--- src/rtl/bin_to_temporal_encoder.sv ---
// Binary-time to edge-coded temporal encoder with gamma-cycle framing.
// A one-deep shadow set loads while the active set plays one gamma cycle.
module bin_to_temporal_encoder #(
    parameter int GAMMA_CYCLE_WIDTH = 16,
    parameter int PULSE_WIDTH       = 8,
    parameter int NUM_INPUTS        = GAMMA_CYCLE_WIDTH,
    parameter int MODE              = 0,
    parameter int VALUE_WIDTH       = (GAMMA_CYCLE_WIDTH > 1) ? $clog2(GAMMA_CYCLE_WIDTH) : 1
) (
    input  logic                              clk,
    input  logic                              rst,
    input  logic                              in_valid,
    output logic                              in_ready,
    input  logic [NUM_INPUTS*VALUE_WIDTH-1:0] in_times,
    input  logic [NUM_INPUTS-1:0]             in_present,
    input  logic [VALUE_WIDTH-1:0]            in_sel_time,
    input  logic                              in_sel_present,
    output logic                              grst,
    output logic [NUM_INPUTS-1:0]             temporal_out,
    output logic                              select_line,
    output logic                              cycle_active
);

    localparam int              PH_W    = $clog2(GAMMA_CYCLE_WIDTH + 1);
    localparam logic [PH_W-1:0] PH_ZERO = PH_W'(0);
    localparam logic [PH_W-1:0] PH_ONE  = PH_W'(1);
    localparam logic [PH_W-1:0] PH_LAST = PH_W'(GAMMA_CYCLE_WIDTH);
    localparam logic            IDLE    = (MODE == 1) ? 1'b1 : 1'b0;

    logic [PH_W-1:0]                 r_phase;
    logic                            r_shadow_full;
    logic [NUM_INPUTS*VALUE_WIDTH-1:0] r_shadow_times;
    logic [NUM_INPUTS-1:0]           r_shadow_present;
    logic [VALUE_WIDTH-1:0]          r_shadow_sel_time;
    logic                            r_shadow_sel_present;
    logic [NUM_INPUTS*VALUE_WIDTH-1:0] r_act_times;
    logic [NUM_INPUTS-1:0]           r_act_present;
    logic [VALUE_WIDTH-1:0]          r_act_sel_time;
    logic                            r_act_sel_present;
    logic                            r_cycle_active;
    logic                            r_grst;
    logic [NUM_INPUTS-1:0]           r_temporal;
    logic                            r_select;

    logic [PH_W-1:0]                 w_phase_next;
    logic [PH_W-1:0]                 w_slot_next;
    logic                            w_transfer;
    logic [NUM_INPUTS*VALUE_WIDTH-1:0] w_nxt_times;
    logic [NUM_INPUTS-1:0]           w_nxt_present;
    logic [VALUE_WIDTH-1:0]          w_nxt_sel_time;
    logic                            w_nxt_sel_present;
    logic [NUM_INPUTS-1:0]           w_temporal_next;
    logic                            w_select_next;

    // Encoded level of one line in time slot i_k; out-of-range times count as no event.
    function automatic logic f_encode(input logic i_e, input logic [VALUE_WIDTH-1:0] i_v,
                                      input logic [PH_W-1:0] i_k);
        int   v_i;
        int   k_i;
        logic w_hit;
        v_i = int'(i_v);
        k_i = int'(i_k);
        if (!i_e || (v_i >= GAMMA_CYCLE_WIDTH)) begin
            w_hit = 1'b0;
        end else if (MODE == 2) begin
            w_hit = (k_i >= v_i) && (k_i < (v_i + PULSE_WIDTH));
        end else begin
            w_hit = (k_i >= v_i);
        end
        return (MODE == 1) ? ~w_hit : w_hit;
    endfunction

    assign in_ready   = !r_shadow_full || (r_phase == PH_ZERO);
    assign w_transfer = in_valid && in_ready;

    // Next phase, next active set (promotion at the framing slot) and next encoded outputs.
    always_comb begin
        w_phase_next      = (r_phase == PH_LAST) ? PH_ZERO : (r_phase + PH_ONE);
        w_slot_next       = w_phase_next - PH_ONE;
        w_nxt_times       = r_act_times;
        w_nxt_present     = r_act_present;
        w_nxt_sel_time    = r_act_sel_time;
        w_nxt_sel_present = r_act_sel_present;
        w_temporal_next   = {NUM_INPUTS{IDLE}};
        w_select_next     = IDLE;
        if (r_phase == PH_ZERO) begin
            if (r_shadow_full) begin
                w_nxt_times       = r_shadow_times;
                w_nxt_present     = r_shadow_present;
                w_nxt_sel_time    = r_shadow_sel_time;
                w_nxt_sel_present = r_shadow_sel_present;
            end else begin
                w_nxt_times       = '0;
                w_nxt_present     = '0;
                w_nxt_sel_time    = '0;
                w_nxt_sel_present = 1'b0;
            end
        end else begin
            w_nxt_times = r_act_times;
        end
        if (w_phase_next != PH_ZERO) begin
            for (int i = 0; i < NUM_INPUTS; i++) begin
                w_temporal_next[i] = f_encode(w_nxt_present[i],
                                              w_nxt_times[i*VALUE_WIDTH +: VALUE_WIDTH],
                                              w_slot_next);
            end
            w_select_next = f_encode(w_nxt_sel_present, w_nxt_sel_time, w_slot_next);
        end else begin
            w_select_next = IDLE;
        end
    end

    // State, shadow/active operand sets and registered outputs.
    always_ff @(posedge clk) begin
        if (rst) begin
            r_phase              <= PH_ZERO;
            r_shadow_full        <= 1'b0;
            r_shadow_times       <= '0;
            r_shadow_present     <= '0;
            r_shadow_sel_time    <= '0;
            r_shadow_sel_present <= 1'b0;
            r_act_times          <= '0;
            r_act_present        <= '0;
            r_act_sel_time       <= '0;
            r_act_sel_present    <= 1'b0;
            r_cycle_active       <= 1'b0;
            r_grst               <= 1'b1;
            r_temporal           <= {NUM_INPUTS{IDLE}};
            r_select             <= IDLE;
        end else begin
            r_phase           <= w_phase_next;
            r_act_times       <= w_nxt_times;
            r_act_present     <= w_nxt_present;
            r_act_sel_time    <= w_nxt_sel_time;
            r_act_sel_present <= w_nxt_sel_present;
            r_grst            <= (w_phase_next == PH_ZERO);
            r_temporal        <= w_temporal_next;
            r_select          <= w_select_next;
            if (r_phase == PH_ZERO) begin
                r_cycle_active <= r_shadow_full;
            end else if (r_phase == PH_LAST) begin
                r_cycle_active <= 1'b0;
            end else begin
                r_cycle_active <= r_cycle_active;
            end
            // A set taken during the framing slot replaces the one being promoted.
            if (w_transfer) begin
                r_shadow_full        <= 1'b1;
                r_shadow_times       <= in_times;
                r_shadow_present     <= in_present;
                r_shadow_sel_time    <= in_sel_time;
                r_shadow_sel_present <= in_sel_present;
            end else if (r_phase == PH_ZERO) begin
                r_shadow_full <= 1'b0;
            end else begin
                r_shadow_full <= r_shadow_full;
            end
        end
    end

    assign grst         = r_grst;
    assign temporal_out = r_temporal;
    assign select_line  = r_select;
    assign cycle_active = r_cycle_active;

endmodule

--- config.mk ---
export PLATFORM = asap7
export DESIGN_NAME = bin_to_temporal_encoder
export DESIGN_NICKNAME = d
export VERILOG_FILES = /design/src/rtl/bin_to_temporal_encoder.sv
export SDC_FILE = /design/constraint.sdc
export NUM_CORES = 1
export LEC_CHECK = 0
export ABC_AREA = 1
export BUFFER_PORTS_ARGS = -buffer_cell BUFx2_ASAP7_75t_R
export CORE_MARGIN = 1.2
export CORE_UTILIZATION = 45
export CORNER = TC
export CTS_CLUSTER_DIAMETER = 8
export DETAILED_ROUTE_END_ITERATION = 10
export PLACE_DENSITY = 0.65
export SKIP_CTS_REPAIR_TIMING = 1
export SYNTH_ARGS = -nofsm -noshare
export SYNTH_HDL_FRONTEND = slang
export SYNTH_SLANG_ARGS = --single-unit
--- constraint.sdc ---
# times in ps, capacitances in fF
create_clock -name clk -period 353 [get_ports clk]
set_input_delay 52.95 -clock clk [delete_from_list [all_inputs] [get_ports clk]]
set_output_delay 52.95 -clock clk [all_outputs]
set_load 2 [all_outputs]
## Word-level counts from Yosys, hierarchy flattened

Cells that the tools add are included.

| operators by class | value |
|---|---|
| add/subtract/negate cells | 2 |
| magnitude comparators | 17 |
| equality and inequality tests | 1 |
| muxes and demuxes | 13 |
| bitwise operators | 18 |
| reduce and logical (&&, ||, !) cells | 25 |

Operators with widths:

| kind | number |
|---|---|
| two-way mux 64 bit | 2 |
| >= comparator 5 x 4 -> 1 bit | 17 |
| OR reduction 3 bit | 17 |
| two-way mux 16 bit | 2 |
| NOT 1 bit | 18 |
| zero test 5 bit | 2 |
| two-way mux 4 bit | 2 |
| two-way mux 1 bit | 6 |
| adder 5 x 1 -> 5 bit (second input constant) | 1 |
| == test 5 bit (second input constant) | 1 |
| two-way mux 5 bit | 1 |
| nonzero test 5 bit | 1 |
| subtractor 5 x 1 -> 5 bit (second input constant) | 1 |
| nonzero test 2 bit | 2 |
| logical AND 1 bit | 1 |
| zero test 1 bit | 1 |
| logical OR 1 bit | 1 |

| word-level totals | value |
|---|---|
| flip-flop bits (word level) | 195 |
| output and inout bits | 20 |

## Logic depth before layout (Yosys ltp)

Gate-level depths: netlist of the first run.

| logic depth | value |
|---|---|
| word-level depth | 5 |
| mapped depth | 10 |
| depth with buffers taken out | 9 |

## Worst setup path before layout of the first run

OpenSTA, ideal clock, no wires.

| timing path | value |
|---|---|
| path kind | register to register |
| start point | register r_phase[1] |
| end point | register r_temporal[7], in the netlist temporal_out[7] |
| arrival time | 307.4 ps |
| data required time | 332.1 ps |
| setup slack | 24.7 ps |
| stages on the path, launching flop included | 11 |
| path buffers | 1 |
| clock period less this slack | 328.3 ps |
| path through | DFFHQNx1 NAND2x2 NOR2x2 NAND2x2 NOR2x1 BUFx3 AOI21x1 NOR2x1 AOI21x1 OAI21x1 AOI21x1 |

| between the ends | value |
|---|---|
| word-level cells in the longest chain between the ends | 5 |

Ends and longest elaborated chain:

| what | RTL line | RTL |
|---|---|---|
| start, declared | 30 | `logic [PH_W-1:0] r_phase;` |
| start signal, assigned | 131 | `r_phase <= w_phase_next;` |
| branches (longest 5 deep; another with adder 5 x 1 -> 5 bit) | - |  |
| end signal, assigned | 128 | `r_temporal <= {NUM_INPUTS{IDLE}};` |
| end signal, assigned | 137 | `r_temporal <= w_temporal_next;` |
| end, declared | 42 | `logic [NUM_INPUTS-1:0] r_temporal;` |

Several ways; the timed one is not identified.
A chain may end at the register's enable or synchronous reset.

## Worst setup path in the final report of the first run

| timing path | value |
|---|---|
| start point | register r_phase[0] |
| end point | register r_temporal[10], in the netlist temporal_out[10] |

The elaborated chain is that of the path after synthesis.

==> impl_metrics.tcl, run 1 <==
set metrics [dict create \
    outcome "finished with violations" \
    failing_checks "negative setup slack" \
    asyncSetResetFlopFracSynth_pct 0 \
    worstSetupStartpointType "flop" \
    critical_path.slowest_cell "DFFHQNx1_ASAP7_75t_R" \
    busiest_layer "M2" \
    top_cells_by_count_synth "195 x DFFHQNx1_ASAP7_75t_R, 144 x NAND2x1_ASAP7_75t_R, 140 x NOR2x1_ASAP7_75t_R, 85 x OA211x2_ASAP7_75t_R, 71 x AOI21x1_ASAP7_75t_R" \
    drt-wirelength-per-cell_um 2.08 \
    via_total_after_detailed_routing 9003 \
    arrival_ps 512 \
    yosysMostFrequentCell "DFFHQNx1_ASAP7_75t_R" \
    final_design_area_no_fill_um2 156 \
    core.rowCount 63 \
    path_cells "NAND2x2, NOR3x1, BUFx24, NOR2x1, NOR3x1, AOI21x1, NAND2x1, NAND2x1, AOI21x1" \
    netlist.area_leader.share_pct 42.9 \
    seq_area_frac_synth_pct 42.9 \
    routed-wl-m4_um 168 \
    gr-usage-m3_pct 17.5 \
    global_route.usage.m4_pct 2.34 \
    clk_transition_reported_paths_ps 22 \
    cts.sink_count 195 \
    routedLengthm2_um 1060 \
    grt_start_max_net_pins 85 \
    nets 1245 \
    synth.lib_cells_used.distinct 24 \
    area_growth_pct 17.7 \
    core_region_area_um2 291 \
    layout-drive-gt1-share_pct 38.2 \
    drc_errors 0 \
    totalNegativeSetupSlack_ps -1234 \
    min_setup_slack_post_route_ps -80.7 \
    die_area_um2 383 \
    finalCoreUtilization_pct 53.6 \
    max-clock-path-buffers 2 \
    firstDrtPassIters 3 \
    regToRegSetupSlack_ps -81 \
    worstPathRequired_ps 431 \
    ports_placed_on_the_boundary 108 \
    synthDominantAreaCellType "DFFHQNx1_ASAP7_75t_R" \
    worstPathBufferInverterCount 1 \
    first_global_vias 8241 \
    gr-total-overflow 0 \
    setup-violations-final 39 \
    m2_usage_pct 19.1 \
    max_fanout_on_critical_path 84 \
    post_synth_inst_count 984 \
    effective_utilization_at_floorplan_pct 45.5 \
    fin_crit_ps 434 \
    clock_tree_from_tritoncts "built" \
    fin_hold_ws_ps 9.95 \
    critPathCaptureType "flop" \
    worst_skew_pair.late_latency_ps 90 \
    wl_um 2700 \
    die_w_um 19.6 \
    critical_path.top_delay_family "simple AND/OR/NAND/NOR gates" \
    achievable-frequency_mhz 2310 \
    grt_use_total_pct 8.60 \
    timing_max_transition_violations_final 0 \
    ant_nets 0 \
    worst_margin_pin_slew_ps 301 \
    ys_warn_count 1 \
    setup_repair_after_global_routing_missed_its_margin "yes" \
    drv_cap 0 \
    avgViaCountPerCell 6.95 \
    place.detailed.hpwl_um 1830 \
    worst_ir_drop_vdd_v 0.00351 \
    syn_area_um2 133 \
    pwr_density_cell_mw_per_mm2 10200 \
    fp.dieH_um 19.6 \
    root_buffer_selected_by_cts "BUFx4_ASAP7_75t_R" \
    timing.final.hold_violations 0 \
    dominantRegCellSynth "DFFHQNx1_ASAP7_75t_R" \
    min_delay_path_class "in2reg" \
    initialDrtViolationCount 167 \
    post_synth.cell_area_avg_um2 0.135 \
    port_buffers 107 \
    detailed_place.area_um2 143 \
    cts_max_level 4 \
    fin_crit_share_pct 123 \
    route.m3.wl_um 1360 \
    mappedNetlistNets 1072 \
    delay_of_the_slowest_cell_on_the_worst_path_ps 71 \
    synth-seq-cells 195 \
    timing.max_slew.rel_slack_pct 5.79 \
    fin_skew_ps 7.23 \
    synth_area_leaders "DFFHQNx1_ASAP7_75t_R 43%, NAND2x1_ASAP7_75t_R 9.5%, NOR2x1_ASAP7_75t_R 9.2%, OA211x2_ASAP7_75t_R 7.5%, AOI21x1_ASAP7_75t_R 6.2%" \
    tritoncts.num_buffers 17 \
    wire_length_of_the_first_global_routing_pass_um 4200 \
    path_class "reg2reg" \
    power.leakage_nw 140 \
    finalWeightedCongestion 0.531 \
    number_of_diodes 0 \
]
## routing by layer
metal,vias up,part of all wire [%]
M2,4934,39
M5,0,3.7
M6,0,0
M1,3625,-
M7,-,0
M3,354,51
M4,90,6.2
## worst min-delay path, stage by stage
cell,delay (ps)
BUFx2_ASAP7_75t_R,15
BUFx2_ASAP7_75t_R,17
OA211x2_ASAP7_75t_R,30
## kinds of logic after synthesis
| kind of cell | count (synthesis) | synth area share (%) |
|---|---|---|
| flip-flops | 195 | 42.9 |
| AO/OA/AOI/OAI | 310 | 27.5 |
| AND/OR/NAND/NOR | 341 | 23.3 |
| XOR/XNOR | 1 | 0.121 |
| buffers and inverters | 137 | 6.26 |
## state kept, by name, summed over array words and instances (netlist names)
| name | flops |
|---|---|
| cycle_active | 1 |
| grst | 1 |
| r_act_present | 16 |
| r_act_sel_present | 1 |
| r_act_sel_time | 4 |
| r_act_times | 64 |
| r_phase | 5 |
| r_shadow_full | 1 |
| r_shadow_present | 16 |
| r_shadow_sel_present | 1 |
| r_shadow_sel_time | 4 |
| r_shadow_times | 64 |
| select_line | 1 |
| temporal_out | 16 |
## where the power goes
| part | internal [mW] | switching (mW) | total [mW] |
|---|---|---|---|
| Sequential | 0.697 | 0.0251 | 0.722 |
| Clock | 0.339 | 0.259 | 0.597 |
| Combinational | 0.117 | 0.149 | 0.266 |
| Total | 1.15 | 0.433 | 1.59 |
## stage by stage
stage               worst slack, ps  total power, mW  instances
floorplan                      24.7            0.944        984
global placement               22.9            0.994       1175
detailed placement             15.8            0.994       1175
CTS                           -9.84             1.58       1207
global route                  -1.06             1.63       1296
finish                        -80.7             1.59       1296
## path summary, 6_finish.rpt
kind | startpoint | cells after the start | endpoint
setup / recovery | r_phase[0] | 9 | temporal_out[10]
hold / removal | in_times[54] | 3 | r_shadow_times[54]
setup reg to reg | r_phase[0] | 9 | temporal_out[10]
hold reg to reg | r_act_present[0] | 3 | temporal_out[0]
## area by class of cell
cell class | instances | area [um^2]
clock buffers | 24 | 5.42
clock inverters | 8 | 1.08
fillers | 1488 | 135
inverters | 63 | 2.78
multi-input cells | 652 | 67.4
flip-flops and latches | 195 | 56.9
well taps | 126 | 3.67
repair buffers | 228 | 18.7
## cells in the final DEF (no fill, tap or decap), types with 17 or more instances in the layout
cell | Yosys | final
AND2x2_ASAP7_75t_R | 34 | 34
AO21x1_ASAP7_75t_R | 17 | 17
AOI21x1_ASAP7_75t_R | 71 | 71
BUFx2_ASAP7_75t_R | 68 | 193
BUFx3_ASAP7_75t_R | 5 | 24
DFFHQNx1_ASAP7_75t_R | 195 | 194
INVx1_ASAP7_75t_R | 63 | 62
NAND2x1_ASAP7_75t_R | 144 | 144
NOR2x1_ASAP7_75t_R | 140 | 140
OA211x2_ASAP7_75t_R | 85 | 85
OA21x2_ASAP7_75t_R | 55 | 55
OAI21x1_ASAP7_75t_R | 38 | 38
OAI22x1_ASAP7_75t_R | 17 | 17
No activity file was read; power rests on OpenSTA's default activity.
==> run 2, diff against run 1 <==
==> constraint.sdc (replaced) <==
# times in ps, capacitances in fF
create_clock -name clk -period 535 [get_ports clk]
set_input_delay 80.25 -clock clk [delete_from_list [all_inputs] [get_ports clk]]
set_output_delay 80.25 -clock clk [all_outputs]
set_load 2 [all_outputs]
==> impl_metrics.tcl, run 2 (same netlist as run 1, synthesis figures left out) <==
set metrics [dict create \
    min_delay_path_class "in2reg" \
    finalCoreUtilization_pct 50.5 \
    core_region_area_um2 291 \
    gr-total-overflow 0 \
    critPathCaptureType "flop" \
    timing.final.hold_violations 0 \
    ant_nets 0 \
    share_seq_of_total_power_pct 48.7 \
    setup_repair_after_global_routing_missed_its_margin "no" \
    avgViaCountPerCell 7.17 \
    die_w_um 19.6 \
    place.detailed.hpwl_um 1710 \
    critical_path.top_delay_family "simple AND/OR/NAND/NOR gates" \
    number_of_diodes 0 \
    clock_tree_from_tritoncts "built" \
    area_growth_pct 10.8 \
    comb_power_share_pct 15.8 \
    pwr_density_cell_mw_per_mm2 6660 \
    fin_crit_ps 441 \
    wire_length_of_the_first_global_routing_pass_um 4160 \
    critical_path.slowest_cell "NOR2x1_ASAP7_75t_R" \
    r2r_end "temporal_out[7]" \
    path_cells "NAND2x2, NOR2x2, NAND2x2, NOR2x1, AOI21x1, NOR2x1, AOI21x1, OAI21x1, AOI21x1" \
    route.m3.wl_um 1320 \
    worst_ir_drop_vdd_v 0.00284 \
    worstHoldEndpoint "r_shadow_times[59]" \
    firstDrtPassIters 3 \
    setup-violations-final 0 \
    worst_reg2reg_path_length_in_cells 9 \
    finalWeightedCongestion 0.522 \
    worstPathBufferInverterCount 0 \
    initialDrtViolationCount 197 \
    core.rowCount 63 \
    worstSetupStartpointType "flop" \
    fp.dieH_um 19.6 \
    die_area_um2 383 \
    ports_placed_on_the_boundary 108 \
    tritoncts.num_buffers 17 \
    fill_cells 1521 \
    routedLengthm2_um 1090 \
    drv_cap 0 \
    power.net_switching_uw 297 \
    timing.max_slew.rel_slack_pct 9.51 \
    whs_path_depth 2 \
    holdCritStartpoint "in_times[59]" \
    clk_transition_reported_paths_ps 22 \
    path_class "reg2reg" \
    drt-wirelength-per-cell_um 2.24 \
    post-layout-total-power_uw 978 \
    max_fanout_on_critical_path 21 \
    root_buffer_selected_by_cts "BUFx4_ASAP7_75t_R" \
    cts.sink_count 195 \
    crit_path_frequent_cell "AOI21x1_ASAP7_75t_R" \
    drc_errors 0 \
    switching_share_pct 30.4 \
    timing_max_transition_violations_final 0 \
    via_total_after_detailed_routing 8530 \
    worst_margin_pin_slew_ps 290 \
    layout-drive-gt1-share_pct 32.0 \
    leading_cell_type_in_the_layout_fill_and_taps_excluded "DFFHQNx1_ASAP7_75t_R" \
    fin_crit_share_pct 82.5 \
    nets 1139 \
    r2r-start "r_phase[1]" \
    internal_power_uw 681 \
    first_global_vias 8113 \
    worst_skew_pair.late_latency_ps 88 \
    share_clk_of_total_power_pct 35.5 \
    min_setup_slack_post_route_ps 93.8 \
    arrival_ps 512 \
    cts_max_level 4 \
    routed-wl-m4_um 138 \
    achievable-frequency_mhz 2270 \
    grt_use_total_pct 8.48 \
    fin_skew_ps 6.70 \
    dp_slack_ps 97.9 \
    biggestRegsByFlops "r_act_times (64), r_shadow_times (64)" \
    wl_um 2660 \
    totalNegativeSetupSlack_ps 0 \
    grt_start_max_net_pins 140 \
    worstPathRequired_ps 606 \
    layout.cells.most_common_list "194 x DFFHQNx1_ASAP7_75t_R, 144 x NAND2x1_ASAP7_75t_R, 140 x NOR2x1_ASAP7_75t_R" \
    outcome "completed" \
    port_buffers 107 \
    power.leakage_nw 127 \
    delay_of_the_slowest_cell_on_the_worst_path_ps 104 \
    effective_utilization_at_floorplan_pct 45.5 \
    regToRegSetupSlack_ps 94 \
    max-clock-path-buffers 2 \
]
[run 2: cell types whose count changed in the layout (fill, tap and decap cells not counted), sizes merged]
cell,change
BUF,-111
CKINVDC,+6
INV,-1
[run 2: how the worst max path moves through the flow]
stage,startpoint,endpoint,slack [ps],cells after the start
after floorplan,r_phase[1],temporal_out[7],207,10
after global placement,r_phase[1],temporal_out[7],107,9
after detailed placement,r_phase[1],temporal_out[7],98,9
after CTS,r_phase[1],temporal_out[7],95,9
after global routing,r_phase[1],temporal_out[7],76,9
final,r_phase[1],temporal_out[7],94,9
[run 2: area by class of cell]
type / count / area, um^2 / area share (%)
clock buffer: 19 / 3.69 / 2.51
clock inverter: 13 / 3.02 / 2.05
inverter: 63 / 2.78 / 1.90
multi-input combinational: 652 / 67.4 / 45.9
sequential: 195 / 56.9 / 38.7
tap: 126 / 3.67 / 2.50
timing repair buffer: 122 / 9.46 / 6.44
[run 2: worst reg2reg max path: stages (launching register included)]
cell	delay [ps]
DFFHQNx1_ASAP7_75t_R	78
NAND2x2_ASAP7_75t_R	36
NOR2x2_ASAP7_75t_R	22
NAND2x2_ASAP7_75t_R	48
NOR2x1_ASAP7_75t_R	106
AOI21x1_ASAP7_75t_R	60
NOR2x1_ASAP7_75t_R	27
AOI21x1_ASAP7_75t_R	20
OAI21x1_ASAP7_75t_R	15
AOI21x1_ASAP7_75t_R	13
[run 2: stage by stage]
| stage | hold slack, ps | cell area [um^2] | instances |
|---|---|---|---|
| 2_1_floorplan | 68.3 | 133 | 984 |
| 3_3_place_gp | 69.3 | 140 | 1158 |
| 3_5_place_dp | 69.2 | 140 | 1158 |
| 4_1_cts | 19.3 | 147 | 1190 |
| 5_1_grt | 15.4 | 147 | 1190 |
| 6_report | 21.6 | 147 | 1190 |
[run 2: power by group through the flow]
stage          logic (mW)  clock network [mW]  registers [mW]
6_report            0.154               0.347           0.476
5_1_grt             0.163               0.362           0.477
4_1_cts             0.155               0.350           0.477
3_5_place_dp        0.154                   0           0.493
3_3_place_gp        0.155                   0           0.493
2_1_floorplan       0.132                   0           0.490
[run 2: metal layers]
metal  part of all wire (%)  track usage, %  vias up
M1                        -               -     3413
M2                       41            19.0     4728
M3                       50            17.5      295
M4                      5.2            1.99       94
M5                      3.9            2.75        0
M6                        0               0        0
M7                        0               0        -
==> run 3, diff against run 2 <==
--- a/config.mk
+++ b/config.mk
@@ -12,7 +12,7 @@
 export CORNER = TC
 export CTS_CLUSTER_DIAMETER = 8
 export DETAILED_ROUTE_END_ITERATION = 10
-export PLACE_DENSITY = 0.65
+export PLACE_DENSITY = 0.68
 export SKIP_CTS_REPAIR_TIMING = 1
 export SYNTH_ARGS = -nofsm -noshare
 export SYNTH_HDL_FRONTEND = slang
==> constraint.sdc (replaced) <==
# times in ps, capacitances in fF
create_clock -name clk -period 360 [get_ports clk]
set_input_delay 54 -clock clk [delete_from_list [all_inputs] [get_ports clk]]
set_output_delay 54 -clock clk [all_outputs]
set_load 2 [all_outputs]
==> impl_metrics.tcl, run 3 (same netlist as run 1, synthesis figures left out) <==
set metrics [dict create \
    worst_reg2reg_path_length_in_cells 9 \
    area_growth_pct 16.5 \
    core.rowCount 63 \
    worstPathRequired_ps 430 \
    worst_ir_drop_vdd_v 0.00382 \
    multi_input_area_um2 67.5 \
    avgViaCountPerCell 6.99 \
    worst_skew_pair.late_latency_ps 87 \
    arrival_ps 415 \
    biggestRegsByFlops "r_act_times (64), r_shadow_times (64)" \
    fill_cells 1547 \
    power.leakage_nw 138 \
    outcome "completed" \
    ports_placed_on_the_boundary 108 \
    fin_skew_ps 6.39 \
    path_class "reg2reg" \
    worstSetupStartpointType "flop" \
    regToRegSetupSlack_ps 15 \
    place.detailed.instances 1168 \
    leading_cell_type_in_the_layout_fill_and_taps_excluded "DFFHQNx1_ASAP7_75t_R" \
    cts_max_level 4 \
    root_buffer_selected_by_cts "BUFx4_ASAP7_75t_R" \
    firstDrtPassIters 4 \
    number_of_diodes 0 \
    whs_path_depth 3 \
    first_global_vias 8274 \
    core_region_area_um2 291 \
    gr-total-overflow 0 \
    layout-drive-gt1-share_pct 38.0 \
    tritoncts.num_buffers 17 \
    via_total_after_detailed_routing 9026 \
    grt_start_max_net_pins 140 \
    drt-wirelength-per-cell_um 2.08 \
    drc_errors 0 \
    layout.cells.most_common_list "194 x DFFHQNx1_ASAP7_75t_R, 193 x BUFx2_ASAP7_75t_R, 143 x NAND2x1_ASAP7_75t_R" \
    layout.cells.non_filler 1291 \
    clk_transition_reported_paths_ps 19 \
    place.detailed.hpwl_um 1760 \
    grt_use_total_pct 8.49 \
    ant_nets 0 \
    setup-violations-final 0 \
    timing.final.hold_violations 0 \
    min_delay_path_class "in2reg" \
    sequential_cell_area_um2 56.9 \
    effective_utilization_at_floorplan_pct 45.5 \
    fin_crit_ps 345 \
    achievable-frequency_mhz 2900 \
    fin_crit_share_pct 95.9 \
    critPathCaptureType "flop" \
    die_w_um 19.6 \
    wire_length_of_the_first_global_routing_pass_um 4170 \
    totalNegativeSetupSlack_ps 0 \
    fp.dieH_um 19.6 \
    nets 1240 \
    worst_margin_pin_slew_ps 176 \
    clock_tree_from_tritoncts "built" \
    timing.max_slew.rel_slack_pct 44.9 \
    port_buffers 107 \
    initialDrtViolationCount 141 \
    timing_max_transition_violations_final 0 \
    max-clock-path-buffers 2 \
    pwr_density_cell_mw_per_mm2 9630 \
    max_fanout_on_critical_path 84 \
    finalWeightedCongestion 0.544 \
    drv_cap 0 \
    die_area_um2 383 \
    cts.sink_count 195 \
    wl_um 2680 \
]
## run 3: cell count changes in the layout (fill, tap and decap cells not counted), moves of 3 or more
cell,change
BUFx6f_ASAP7_75t_R,+4
BUFx2_ASAP7_75t_R,+86
BUFx3_ASAP7_75t_R,+10
BUFx24_ASAP7_75t_R,+3
CKINVDCx5p33_ASAP7_75t_R,-3
INVx5_ASAP7_75t_R,+5
## run 3: power by group
part	internal [mW]	total [mW]	leakage, nW	switching (mW)
logic	0.112	0.258	86.2	0.146
clock network	0.270	0.521	7.88	0.251
registers	0.684	0.709	43.5	0.0247
total	1.07	1.49	138	0.421
## run 3: per-layer routing
metal | vias up | track usage, % | wire (um)
M2 | 4971 | 19.2 | 1090
M6 | 0 | 0 | 0
M3 | 354 | 17.1 | 1340
M4 | 86 | 2.37 | 160
M7 | - | 0 | 0
M1 | 3615 | - | -
M5 | 0 | 2.82 | 101
## run 3: worst max-delay path, cell delays in order (launching register included)
cell and delay, ps:
DFFHQNx1_ASAP7_75t_R 73, NAND2x2_ASAP7_75t_R 25, NOR3x1_ASAP7_75t_R 29, BUFx24_ASAP7_75t_R 46, NOR2x1_ASAP7_75t_R 35, AOI21x1_ASAP7_75t_R 27, OAI21x1_ASAP7_75t_R 16, NAND2x1_ASAP7_75t_R 18
NAND2x1_ASAP7_75t_R 12, AOI21x1_ASAP7_75t_R 15
## run 3: worst paths after layout
kind,start,end
setup / recovery,r_phase[0],temporal_out[3]
hold reg to reg,r_act_sel_present,select_line
hold / removal,in_times[20],r_shadow_times[20]
setup reg to reg,r_phase[0],temporal_out[3]
## run 3: per-stage QoR
step                      power [mW]  cell area [um^2]  hold slack [ps]  setup slack (ps)  utilization, %
after global placement         0.971               142             69.5              17.9            48.8
after floorplan                0.925               133             68.3              31.7               -
after CTS                       1.48               148            -8.19             -15.3            50.7
after global routing            1.53               154             7.40            -0.199            53.0
final                           1.49               154             13.8              14.8            53.0
after detailed placement       0.971               142             69.3              14.1            48.8
## run 3: cell type report
class                           count  share of cell area [%]
Tap cell                          126                    2.38
Sequential cell                   195                    36.8
Clock inverter                     10                   0.812
Multi-Input combinational cell    652                    43.7
Inverter                           63                    1.80
Timing Repair Buffer              223                    11.6
Clock buffer                       22                    2.85
